--- config.mk ---
export PLATFORM = ihp-sg13g2
export DESIGN_NAME = ifetch
export DESIGN_NICKNAME = d
export VERILOG_FILES = /design/src/rtl/ifetch.sv
export SDC_FILE = /design/constraint.sdc
export NUM_CORES = 1
export LEC_CHECK = 0
export BUFFER_PORTS_ARGS = -buffer_cell sg13g2_buf_2
export CAP_MARGIN = 20
export CORE_ASPECT_RATIO = 1.5
export CORE_MARGIN = 20
export CORE_UTILIZATION = 55
export CTS_BUF_LIST = sg13g2_buf_16
export DETAILED_ROUTE_END_ITERATION = 6
export GPL_ROUTABILITY_DRIVEN = 0
export HOLD_SLACK_MARGIN = 0.1
export PLACE_DENSITY = 0.82
export SYNTH_ARGS = -nofsm -noshare
export SYNTH_HDL_FRONTEND = slang
export SYNTH_SLANG_ARGS = --single-unit
--- constraint.sdc ---
create_clock -name clk -period 1.45 [get_ports clk]
set_input_delay 0.2175 -clock clk [delete_from_list [all_inputs] [get_ports clk]]
set_output_delay 0.2175 -clock clk [all_outputs]
set_load 0.1 [all_outputs]
--- src/rtl/ifetch.sv ---
// rtl/ifetch.sv - instruction fetch unit: sequential word fetcher feeding a small FIFO.
// Redirect flushes the queue and restarts fetching at a new word-aligned address.
module ifetch #(
   parameter logic [31:0] RESET_PC = 32'h0000_0000,
   parameter int          DEPTH    = 2
) (
   input  logic        clk,
   input  logic        rst_n,
   output logic        mem_cs,
   output logic [31:0] mem_addr,
   input  logic [31:0] mem_rdata,
   input  logic        mem_ready,
   output logic        inst_valid,
   output logic [31:0] inst,
   output logic [31:0] inst_pc,
   input  logic        inst_ready,
   input  logic        redirect,
   input  logic [31:0] redirect_pc
);

   localparam int CW = $clog2(DEPTH + 1);
   localparam int PW = $clog2(DEPTH);
   localparam logic [CW-1:0] L_DEPTH = CW'(DEPTH);
   localparam logic [PW-1:0] L_LAST  = PW'(DEPTH - 1);

   typedef enum logic {S_FETCH, S_FULL} state_t;

   state_t          r_state;
   logic [31:0]     r_fetch_pc;
   logic [CW-1:0]   r_count;
   logic [PW-1:0]   r_head;
   logic [PW-1:0]   r_tail;
   logic [31:0]     r_q_inst [DEPTH];
   logic [31:0]     r_q_pc   [DEPTH];

   logic            w_push;
   logic            w_pop;
   logic [CW-1:0]   w_count_nxt;

   function automatic logic [PW-1:0] next_ptr(input logic [PW-1:0] p);
      return (p == L_LAST) ? '0 : p + 1'b1;
   endfunction

   // Gated by rst_n so no request is visible while reset is held.
   assign mem_cs     = rst_n && (r_state == S_FETCH) && (r_count < L_DEPTH) && !redirect;
   assign mem_addr   = {r_fetch_pc[31:2], 2'b00};
   assign inst_valid = (r_count != '0);
   assign inst       = r_q_inst[r_head];
   assign inst_pc    = r_q_pc[r_head];

   assign w_push = mem_cs && mem_ready;
   assign w_pop  = inst_valid && inst_ready;

   always_comb begin
      w_count_nxt = r_count;
      case ({w_push, w_pop})
         2'b10:   w_count_nxt = r_count + 1'b1;
         2'b01:   w_count_nxt = r_count - 1'b1;
         default: w_count_nxt = r_count;
      endcase
   end

   always_ff @(posedge clk or negedge rst_n) begin
      if (!rst_n) begin
         r_state    <= S_FETCH;
         r_fetch_pc <= RESET_PC;
         r_count    <= '0;
         r_head     <= '0;
         r_tail     <= '0;
         for (int i = 0; i < DEPTH; i++) begin
            r_q_inst[i] <= '0;
            r_q_pc[i]   <= '0;
         end
      end else if (redirect) begin
         r_state    <= S_FETCH;
         r_fetch_pc <= {redirect_pc[31:2], 2'b00};
         r_count    <= '0;
         r_head     <= '0;
         r_tail     <= '0;
      end else begin
         if (w_push) begin
            r_q_inst[r_tail] <= mem_rdata;
            r_q_pc[r_tail]   <= mem_addr;
            r_tail           <= next_ptr(r_tail);
            r_fetch_pc       <= mem_addr + 32'd4;
         end
         if (w_pop) begin
            r_head <= next_ptr(r_head);
         end
         r_count <= w_count_nxt;
         r_state <= (w_count_nxt == L_DEPTH) ? S_FULL : S_FETCH;
      end
   end

endmodule

==> results.py, run 1 <==
metrics = {
    "global_routing": {
        "grt_pass1_wl_um": 47300,
        "grtUsageTotal_pct": 10.7,
        "antenna_found_initial": 0,
        "grt_max_degree": 17,
        "grt_overflow": 0,
        "grt_pass1_vias": 6194,
    },
    "die": {
        "num_tap_cells": 0,
        "start_util_pct": 56.3,
        "io_pins": 167,
        "rows": 50,
        "core_um2": 24200,
        "die_x_um": 169,
        "die_h_um": 233,
        "fp.dieArea_um2": 39200,
    },
    "synthesis": {
        "ys_warn_count": 1,
        "ys_seq_elements": 159,
        "syn_area_um2": 13600,
        "avgSynthCellArea_um2": 21.7,
        "synth_flop_cell": "dfrbpq_1",
        "synthDistinctLibCells": 31,
        "synth_cells": 627,
        "ys_seq_area_share_pct": 57.1,
    },
    "detailed_routing": {
        "drc_errors": 0,
        "wl_metal3_um": 12900,
        "wl_metal4_um": 1180,
        "drt-total-wl_um": 31400,
        "dr.pass1.iters": 5,
        "drt-vias-per-instance": 6.73,
        "via_count": 5968,
        "avgRoutedWirePerCell_um": 35.4,
        "drt-initial-drc-count": 399,
        "postRouteAntennaNets": 0,
        "wl_metal2_um": 17200,
    },
    "cells_and_area": {
        "layout_common_cells": "mux2_1 (170), dfrbpq_1 (144), buf_2 (131)",
        "syn_to_final_growth_pct": 37.3,
        "n_antenna_cell": 0,
        "final_layout_size_suffix_gt1_share_pct": 28.6,
        "nets": 955,
        "final_common_cell": "mux2_1",
    },
    "timing": {
        "max_slew_margin_pct": 88.3,
        "whs_ps": 112,
        "finalSetupTns_ps": 0,
        "setup_slack_ps": 77.5,
        "drv_slew": 0,
        "max_freq_ghz": 0.729,
        "worst_pin_slew_ps": 293,
        "drv_fanout": 1,
        "skew_ps": 6.24,
        "period_minus_slack_ps": 1370,
        "min_period_over_period_pct": 94.7,
        "hold_violations": 0,
        "rsz0062_at_grt": "no",
        "setup_viol_count_final": 0,
    },
    "power_and_ir_drop": {
        "seqPwrFrac_pct": 40.8,
        "power.density_nw_per_um2": 965,
        "p_int_w": 0.0134,
        "switchingPower_w": 0.00464,
        "clockPowerShare_pct": 36.8,
        "switching_share_pct": 25.7,
        "vdd_drop_max_mv": 8.71,
        "combinationalPowerShare_pct": 22.4,
        "leakagePower_nw": 560,
    },
    "critical_path": {
        "path_cells": "buf_8 -> buf_1 -> mux2_1 -> buf_2",
        "critical_path.slowest_cell": "dfrbpq_2",
        "crit_type": "reg -> out",
        "worst_setup_path_end_kind": "output pin",
        "worstPathArrival_ps": 1150,
        "worstPathMaxFanout": 7,
        "slowest_delay_ps": 220,
        "cp.required_ps": 1230,
        "cp-start-kind": "flop",
    },
    "placement": {
        "io_buffers": 160,
        "dp_hpwl_um": 22000,
        "place_ws_ps": 7.51,
    },
    "cts": {
        "cts_made_buffers": 49,
        "htreeDepth": 5,
        "path_clk_slew_ps": 20,
        "clock_sinks": 159,
        "cts-root-buf": "buf_16",
        "cts_tree": "done",
        "cts_buffer_depth": 3,
        "clk_latency_ps": 280,
    },
    "run_status": {
        "outcome": "complete, but fails checks",
        "violations": "max-fanout violations",
    },
    "min_path": {
        "hp-class": "in -> reg",
    },
    "job": {
        "drv_cap": 0,
    },
}
per-stage QoR:
stage / total power [W] / utilization, % / instance area (um^2) / std cells
floorplan: 0.00990 / - / 13700 / 630
global placement: 0.0112 / 67.4 / 16300 / 833
detailed placement: 0.0113 / 67.4 / 16300 / 833
CTS: 0.0181 / 77.2 / 18700 / 887
global route: 0.0185 / 77.3 / 18700 / 887
finish: 0.0181 / 77.3 / 18700 / 887
kinds of logic after synthesis:
group,after synthesis,synth area share [%]
AOI/OAI and AO/OA,70,4.96
xor gates and xnor gates,6,0.639
buffers and inverters,65,4.17
DFF,159,57.1
muxes,173,23.1
other,1,0.0532
and+or+nand+nor,153,9.99
power groups by stage:
stage                     clock network (W)  logic (W)  registers, W
after floorplan                           0    0.00240       0.00750
after global placement                    0    0.00389       0.00731
after detailed placement                  0    0.00394       0.00737
after CTS                           0.00665    0.00405       0.00736
after global routing                0.00687    0.00420       0.00742
final                               0.00665    0.00405       0.00737
metal layers:
metal	GRT usage, %	share of wire [%]	vias up
Metal1	-	-	2865
Metal2	29.5	55	2891
Metal3	15.0	41	210
Metal4	0.127	3.8	2
Metal5	0	0.051	-
Yosys cell counts, drive strengths merged, types with 2 or more instances:
master	number	area, um^2
nor2	21	156
buf	54	508
nor4	2	32.7
nand2	48	348
o21ai	39	354
nand2b	11	99.8
dfrbpq	159	7790
xnor2	5	72.6
a21oi	12	109
nor3	13	125
inv	11	59.9
and2	5	45.4
nor2b	11	99.8
a221oi	2	29.0
nand4	14	152
nand3	16	145
a22oi	17	184
mux2	173	3140
and4	5	72.6
and3	5	63.5
final cells by class:
class | count | area [um^2]
Tie cell | 4 | 29.0
Sequential cell | 159 | 7820
Clock inverter | 3 | 16.3
Timing Repair Buffer | 259 | 3310
Multi-Input combinational cell | 402 | 5270
Fill cell | 821 | 5500
Clock buffer | 49 | 2220
Inverter | 11 | 59.9
sequential cells by signal, indices dropped and copies added, names as in the netlist:
| register | cells |
|---|---|
| r_q_inst | 64 |
| r_count | 2 |
| r_tail | 1 |
| r_state | 1 |
| r_q_pc | 60 |
| r_head | 1 |
| r_fetch_pc | 30 |
final timing paths:
path / startpoint / end / slack [ps] / cells past startpoint
worst max-delay path: r_head / inst[15] / 80 / 4
worst min-delay path: redirect_pc[16] / r_fetch_pc[16] / 110 / 3
worst max register to register: r_fetch_pc[5] / r_fetch_pc[10] / 80 / 5
worst min register to register: r_q_pc[51] / r_q_pc[51] / 280 / 2
max in group asynchronous: rst_n / r_q_inst[25] / 290 / 5
min in group asynchronous: rst_n / r_fetch_pc[16] / 330 / 2
worst max-delay path, delay by kind of cell (launching register included):
family | cells | cell delay (ps)
flip-flops | 1 | 220
multiplexers | 1 | 190
buffers and inverters | 3 | 460
what timing repair did:
item                                   CTS  global route
hold buffers                             2             0
resized for setup                       19             6
setup endpoints to repair               30            37
setup buffers                            0             0
endpoints found under the hold margin    2             0
Note: power is estimated with default switching activity, not from simulation.
==> run 2, diff against run 1 <==
- RECOVER_POWER: not set -> 25
==> results.py, run 2 (same netlist as run 1, synthesis figures left out) <==
metrics = {
    "cells_and_area": {
        "fill_cells": 822,
        "layout_common_cells": "mux2_1 (170), dfrbpq_1 (144), buf_2 (130)",
        "regMostFlops": "r_q_inst",
        "finalCoreUtilization_pct": 77.3,
        "final_common_cell": "mux2_1",
        "reg_top3": "r_q_inst x64, r_q_pc x60, r_fetch_pc x30",
        "largest_reg_flops": 64,
        "syn_to_final_growth_pct": 37.3,
        "nets": 955,
        "final_layout_size_suffix_gt1_share_pct": 28.5,
        "n_antenna_cell": 0,
    },
    "cts": {
        "clock_sinks": 159,
        "clk_latency_ps": 280,
        "cts_buffer_depth": 3,
        "cts_tree": "done",
        "path_clk_slew_ps": 20,
        "cts-root-buf": "buf_16",
        "cts_made_buffers": 49,
        "cts_setup_buffers": 0,
        "htreeDepth": 5,
    },
    "die": {
        "num_tap_cells": 0,
        "core_um2": 24200,
        "io_pins": 167,
        "die_h_um": 233,
        "start_util_pct": 56.3,
        "fp.dieArea_um2": 39200,
        "die_x_um": 169,
        "rows": 50,
    },
    "detailed_routing": {
        "drt-total-wl_um": 31300,
        "drc_errors": 0,
        "postRouteAntennaNets": 0,
        "dr.pass1.iters": 5,
        "avgRoutedWirePerCell_um": 35.3,
        "via_count": 5981,
        "drt-initial-drc-count": 400,
        "drt-vias-per-instance": 6.74,
    },
    "critical_path": {
        "r2r-start": "r_fetch_pc[5]",
        "worstPathMaxFanout": 7,
        "rr_worst_depth": 5,
        "worst_setup_path_end_kind": "output pin",
        "cp-startpoint": "r_head",
        "crit_path_end": "inst[15]",
        "reg2reg_slack_ps": 80,
        "r2r-end": "r_fetch_pc[10]",
        "worstPathArrival_ps": 1160,
        "cp.required_ps": 1230,
        "cp-start-kind": "flop",
        "crit_type": "reg -> out",
    },
    "placement": {
        "place_ws_ps": 7.51,
        "dp_hpwl_um": 22000,
        "io_buffers": 160,
    },
    "power_and_ir_drop": {
        "power.density_nw_per_um2": 965,
        "leakagePower_nw": 560,
        "total_power_w": 0.0181,
        "vdd_drop_max_mv": 8.71,
    },
    "timing": {
        "rsz0062_at_grt": "no",
        "setup_viol_count_final": 0,
        "max_freq_ghz": 0.728,
        "max_slew_margin_pct": 88.3,
        "finalSetupTns_ps": 0,
        "hold_violations": 0,
        "drv_slew": 0,
        "drv_fanout": 1,
        "period_minus_slack_ps": 1370,
        "min_period_over_period_pct": 94.7,
        "skew_ps": 6.17,
        "worst_pin_slew_ps": 293,
        "whs_ps": 112,
        "setup_slack_ps": 77.0,
    },
    "run_status": {
        "outcome": "complete, but fails checks",
        "violations": "max-fanout violations",
    },
    "global_routing": {
        "grtUsageTotal_pct": 10.7,
        "antenna_found_initial": 0,
        "grt_pass1_wl_um": 47300,
        "grt_overflow": 0,
        "grt_max_degree": 17,
        "grt_pass1_vias": 6194,
    },
    "min_path": {
        "hp-class": "in -> reg",
    },
    "job": {
        "drv_cap": 0,
    },
}
-- run 2: cell types whose count changed in the layout (fill, tap and decap cells not counted) --
cell,previous run,this run
buf_1,73,74
buf_2,131,130
-- run 2: worst min-delay path by stage --
stage | depth (start not counted) | slack (ps) | to | start
after floorplan | 2 | 260 | r_q_pc[41] | r_q_pc[41]
after global placement | 2 | 270 | r_q_pc[54] | r_q_pc[54]
after detailed placement | 2 | 280 | r_q_pc[51] | r_q_pc[51]
after CTS | 3 | 100 | r_fetch_pc[16] | redirect_pc[16]
after global routing | 2 | 110 | r_q_inst[32] | mem_rdata[0]
final | 3 | 110 | r_fetch_pc[16] | redirect_pc[16]
-- run 2: report_power, final --
group | total (W) | internal (W) | switching (W)
Clock | 0.00665 | 0.00490 | 0.00176
Combinational | 0.00405 | 0.00153 | 0.00251
Sequential | 0.00737 | 0.00699 | 0.000372
Total | 0.0181 | 0.0134 | 0.00464
-- run 2: repair_timing --
action                                 4_1_cts  5_1_grt
endpoints found under the hold margin        2        0
hold buffers                                 2        0
gates resized for setup                     19        6
setup endpoints to repair                   30       37
pin swaps                                    0        0
-- run 2: cell type report --
cell class | instances | area, um^2 | share of cell area [%]
clock inverters | 3 | 16.3 | 0.0872
clock buffers | 49 | 2220 | 11.9
repair buffers | 259 | 3310 | 17.7
tie cells | 4 | 29.0 | 0.155
inverters | 11 | 59.9 | 0.320
multi-input cells | 402 | 5270 | 28.2
flip-flops and latches | 159 | 7820 | 41.7
-- run 2: routing by layer --
metal   global-route usage [%]  routed length [um]  vias up
Metal5                       0                   9        -
Metal4                   0.127                1180        2
Metal3                    15.0               12900      222
Metal2                    29.5               17200     2891
Metal1                       -                   -     2866
-- run 2: worst max-delay path: stages (launching register included) --
cell and delay, ps:
dfrbpq_2 220, buf_8 110, buf_1 150, mux2_1 190
buf_2 200
-- run 2: stage by stage --
step / instance area, um^2 / cells
after floorplan: 13700 / 630
after global placement: 16300 / 833
after detailed placement: 16300 / 833
after CTS: 18700 / 887
after global routing: 18700 / 887
final: 18700 / 887
==> run 3, diff against run 2 <==
- CORE_UTILIZATION: 55 -> 56
- CTS_BUF_LIST: sg13g2_buf_16 -> sg13g2_buf_4 sg13g2_buf_8
- PLACE_DENSITY: 0.82 -> 0.83
==> results.py, run 3 (same netlist as run 1, synthesis figures left out) <==
metrics = {
    "cells_and_area": {
        "finalCoreUtilization_pct": 76.7,
        "reg_top3": "r_q_inst x64, r_q_pc x60, r_fetch_pc x30",
        "multiInputGateArea_um2": 5280,
        "register_area_um2": 7820,
        "regMostFlops": "r_q_inst",
        "syn_to_final_growth_pct": 32.6,
        "n_antenna_cell": 0,
        "nets": 988,
        "fill_cells": 834,
        "layout_common_cells": "mux2_1 (167), dfrbpq_1 (144), buf_2 (137)",
        "final_area_um2": 18100,
        "final_layout_size_suffix_gt1_share_pct": 27.5,
        "final_common_cell": "mux2_1",
        "largest_reg_flops": 64,
    },
    "die": {
        "core_um2": 23600,
        "start_util_pct": 57.9,
        "die_x_um": 167,
        "die_h_um": 231,
        "io_pins": 167,
        "rows": 49,
        "fp.dieArea_um2": 38700,
        "num_tap_cells": 0,
    },
    "timing": {
        "setup_viol_count_final": 0,
        "worst_pin_slew_ps": 274,
        "hold_violations": 0,
        "max_slew_margin_pct": 89.1,
        "min_period_over_period_pct": 95.3,
        "max_freq_ghz": 0.723,
        "skew_ps": 5.01,
        "period_minus_slack_ps": 1380,
        "drv_fanout": 1,
        "rsz0062_at_grt": "no",
        "drv_slew": 0,
    },
    "min_path": {
        "hp-class": "in -> reg",
        "min_to": "r_fetch_pc[7]",
        "hold_path_depth": 3,
        "holdCritStartpoint": "redirect_pc[7]",
    },
    "run_status": {
        "violations": "max-fanout violations",
        "outcome": "complete, but fails checks",
    },
    "critical_path": {
        "cp-start-kind": "flop",
        "crit_type": "reg -> out",
        "reg2reg_slack_ps": 110,
        "worstPathArrival_ps": 1160,
        "path_cells": "buf_8 -> buf_4 -> mux2_1 -> buf_2",
        "critical_path.slowest_cell": "dfrbpq_2",
        "rr_worst_depth": 5,
        "r2r-start": "r_fetch_pc[5]",
        "worstPathMaxFanout": 8,
        "r2r-end": "r_fetch_pc[10]",
        "slowest_delay_ps": 230,
        "cp_top_family": "buffers and inverters",
        "cp.buffers_inverters": 3,
        "cp.required_ps": 1230,
        "worst_setup_path_end_kind": "output pin",
    },
    "placement": {
        "post_dp_cell_area_um2": 16200,
        "dp_hpwl_um": 21800,
        "io_buffers": 160,
    },
    "cts": {
        "cts_buffer_depth": 3,
        "clock_sinks": 159,
        "cts_made_buffers": 49,
        "clk_latency_ps": 300,
        "htreeDepth": 5,
        "cts-root-buf": "buf_8",
        "path_clk_slew_ps": 30,
        "cts_tree": "done",
    },
    "detailed_routing": {
        "drt-vias-per-instance": 6.60,
        "dr.pass1.iters": 5,
        "via_count": 6091,
        "drt-initial-drc-count": 418,
        "drc_errors": 0,
        "avgRoutedWirePerCell_um": 33.9,
        "postRouteAntennaNets": 0,
        "drt-total-wl_um": 31300,
    },
    "global_routing": {
        "grt_max_degree": 17,
        "grt_pass1_vias": 6198,
        "grt_pass1_wl_um": 45200,
        "grt_overflow": 0,
        "grtUsageTotal_pct": 10.2,
        "antenna_found_initial": 0,
    },
    "power_and_ir_drop": {
        "power.density_nw_per_um2": 840,
        "total_power_w": 0.0152,
        "vdd_drop_max_mv": 12.7,
        "leakagePower_nw": 531,
    },
    "job": {
        "drv_cap": 0,
    },
}
==> run 3: cell count changes in the layout (fill, tap and decap cells not counted), sizes merged <==
cell | before | now
inv | 14 | 17
dlygate4sd3 | 2 | 33
buf | 306 | 308
==> run 3: worst max-delay path by stage <==
stage / startpoint / endpoint / slack (ps) / depth (start not counted)
floorplan: r_fetch_pc[5] / r_fetch_pc[28] / -20 / 5
finish: r_head / inst[12] / 70 / 4
CTS: r_head / inst[30] / 4 / 4
detailed placement: rst_n / r_fetch_pc[26] / 30 / 8
global route: r_head / inst[19] / 1 / 4
global placement: rst_n / r_fetch_pc[25] / 70 / 8
==> run 3: stage by stage <==
stage	TNS (ps)	setup slack, ps	std cells	hold WS [ps]
floorplan	-18.7	-18.7	630	262
global placement	0	70.1	831	270
detailed placement	0	30.3	831	277
CTS	0	3.55	895	101
global route	0	1.42	923	96.4
finish	0	67.6	923	119
==> run 3: area by class of cell <==
class	instances	share of cell area (%)
Clock buffer	49	6.39
Inverter	11	0.331
Tie cell	4	0.161
Timing Repair Buffer	292	20.5
Clock inverter	6	0.181
Multi-Input combinational cell	402	29.2
Sequential cell	159	43.2
==> run 3: metal layers <==
metal | routed length, um | share of wire, % | vias up | GRT usage (%)
Metal5 | 0 | 0 | - | 0
Metal4 | 970 | 3.1 | 0 | 0.128
Metal3 | 12700 | 41 | 179 | 14.8
Metal2 | 17600 | 56 | 2983 | 27.4
Metal1 | - | - | 2929 | -
==> run 3: worst register-to-register path, stage by stage (launching register included) <==
cell	delay [ps]
dfrbpq_1	250
and4_1	250
nand4_1	260
nor2_1	260
a221oi_1	130
nor2_1	70
==> run 3: where the power goes <==
group | total [W] | switching, W | internal [W]
Clock | 0.00383 | 0.00134 | 0.00248
Sequential | 0.00735 | 0.000367 | 0.00699
Combinational | 0.00401 | 0.00250 | 0.00150
==> run 3: what timing repair did <==
| item | 4_1_cts | 5_1_grt |
|---|---|---|
| setup buffers | 0 | 4 |
| hold endpoints to repair | 9 | 39 |
| hold buffers | 9 | 24 |
| endpoints found under the setup margin | 50 | 35 |
| resized for setup | 17 | 2 |
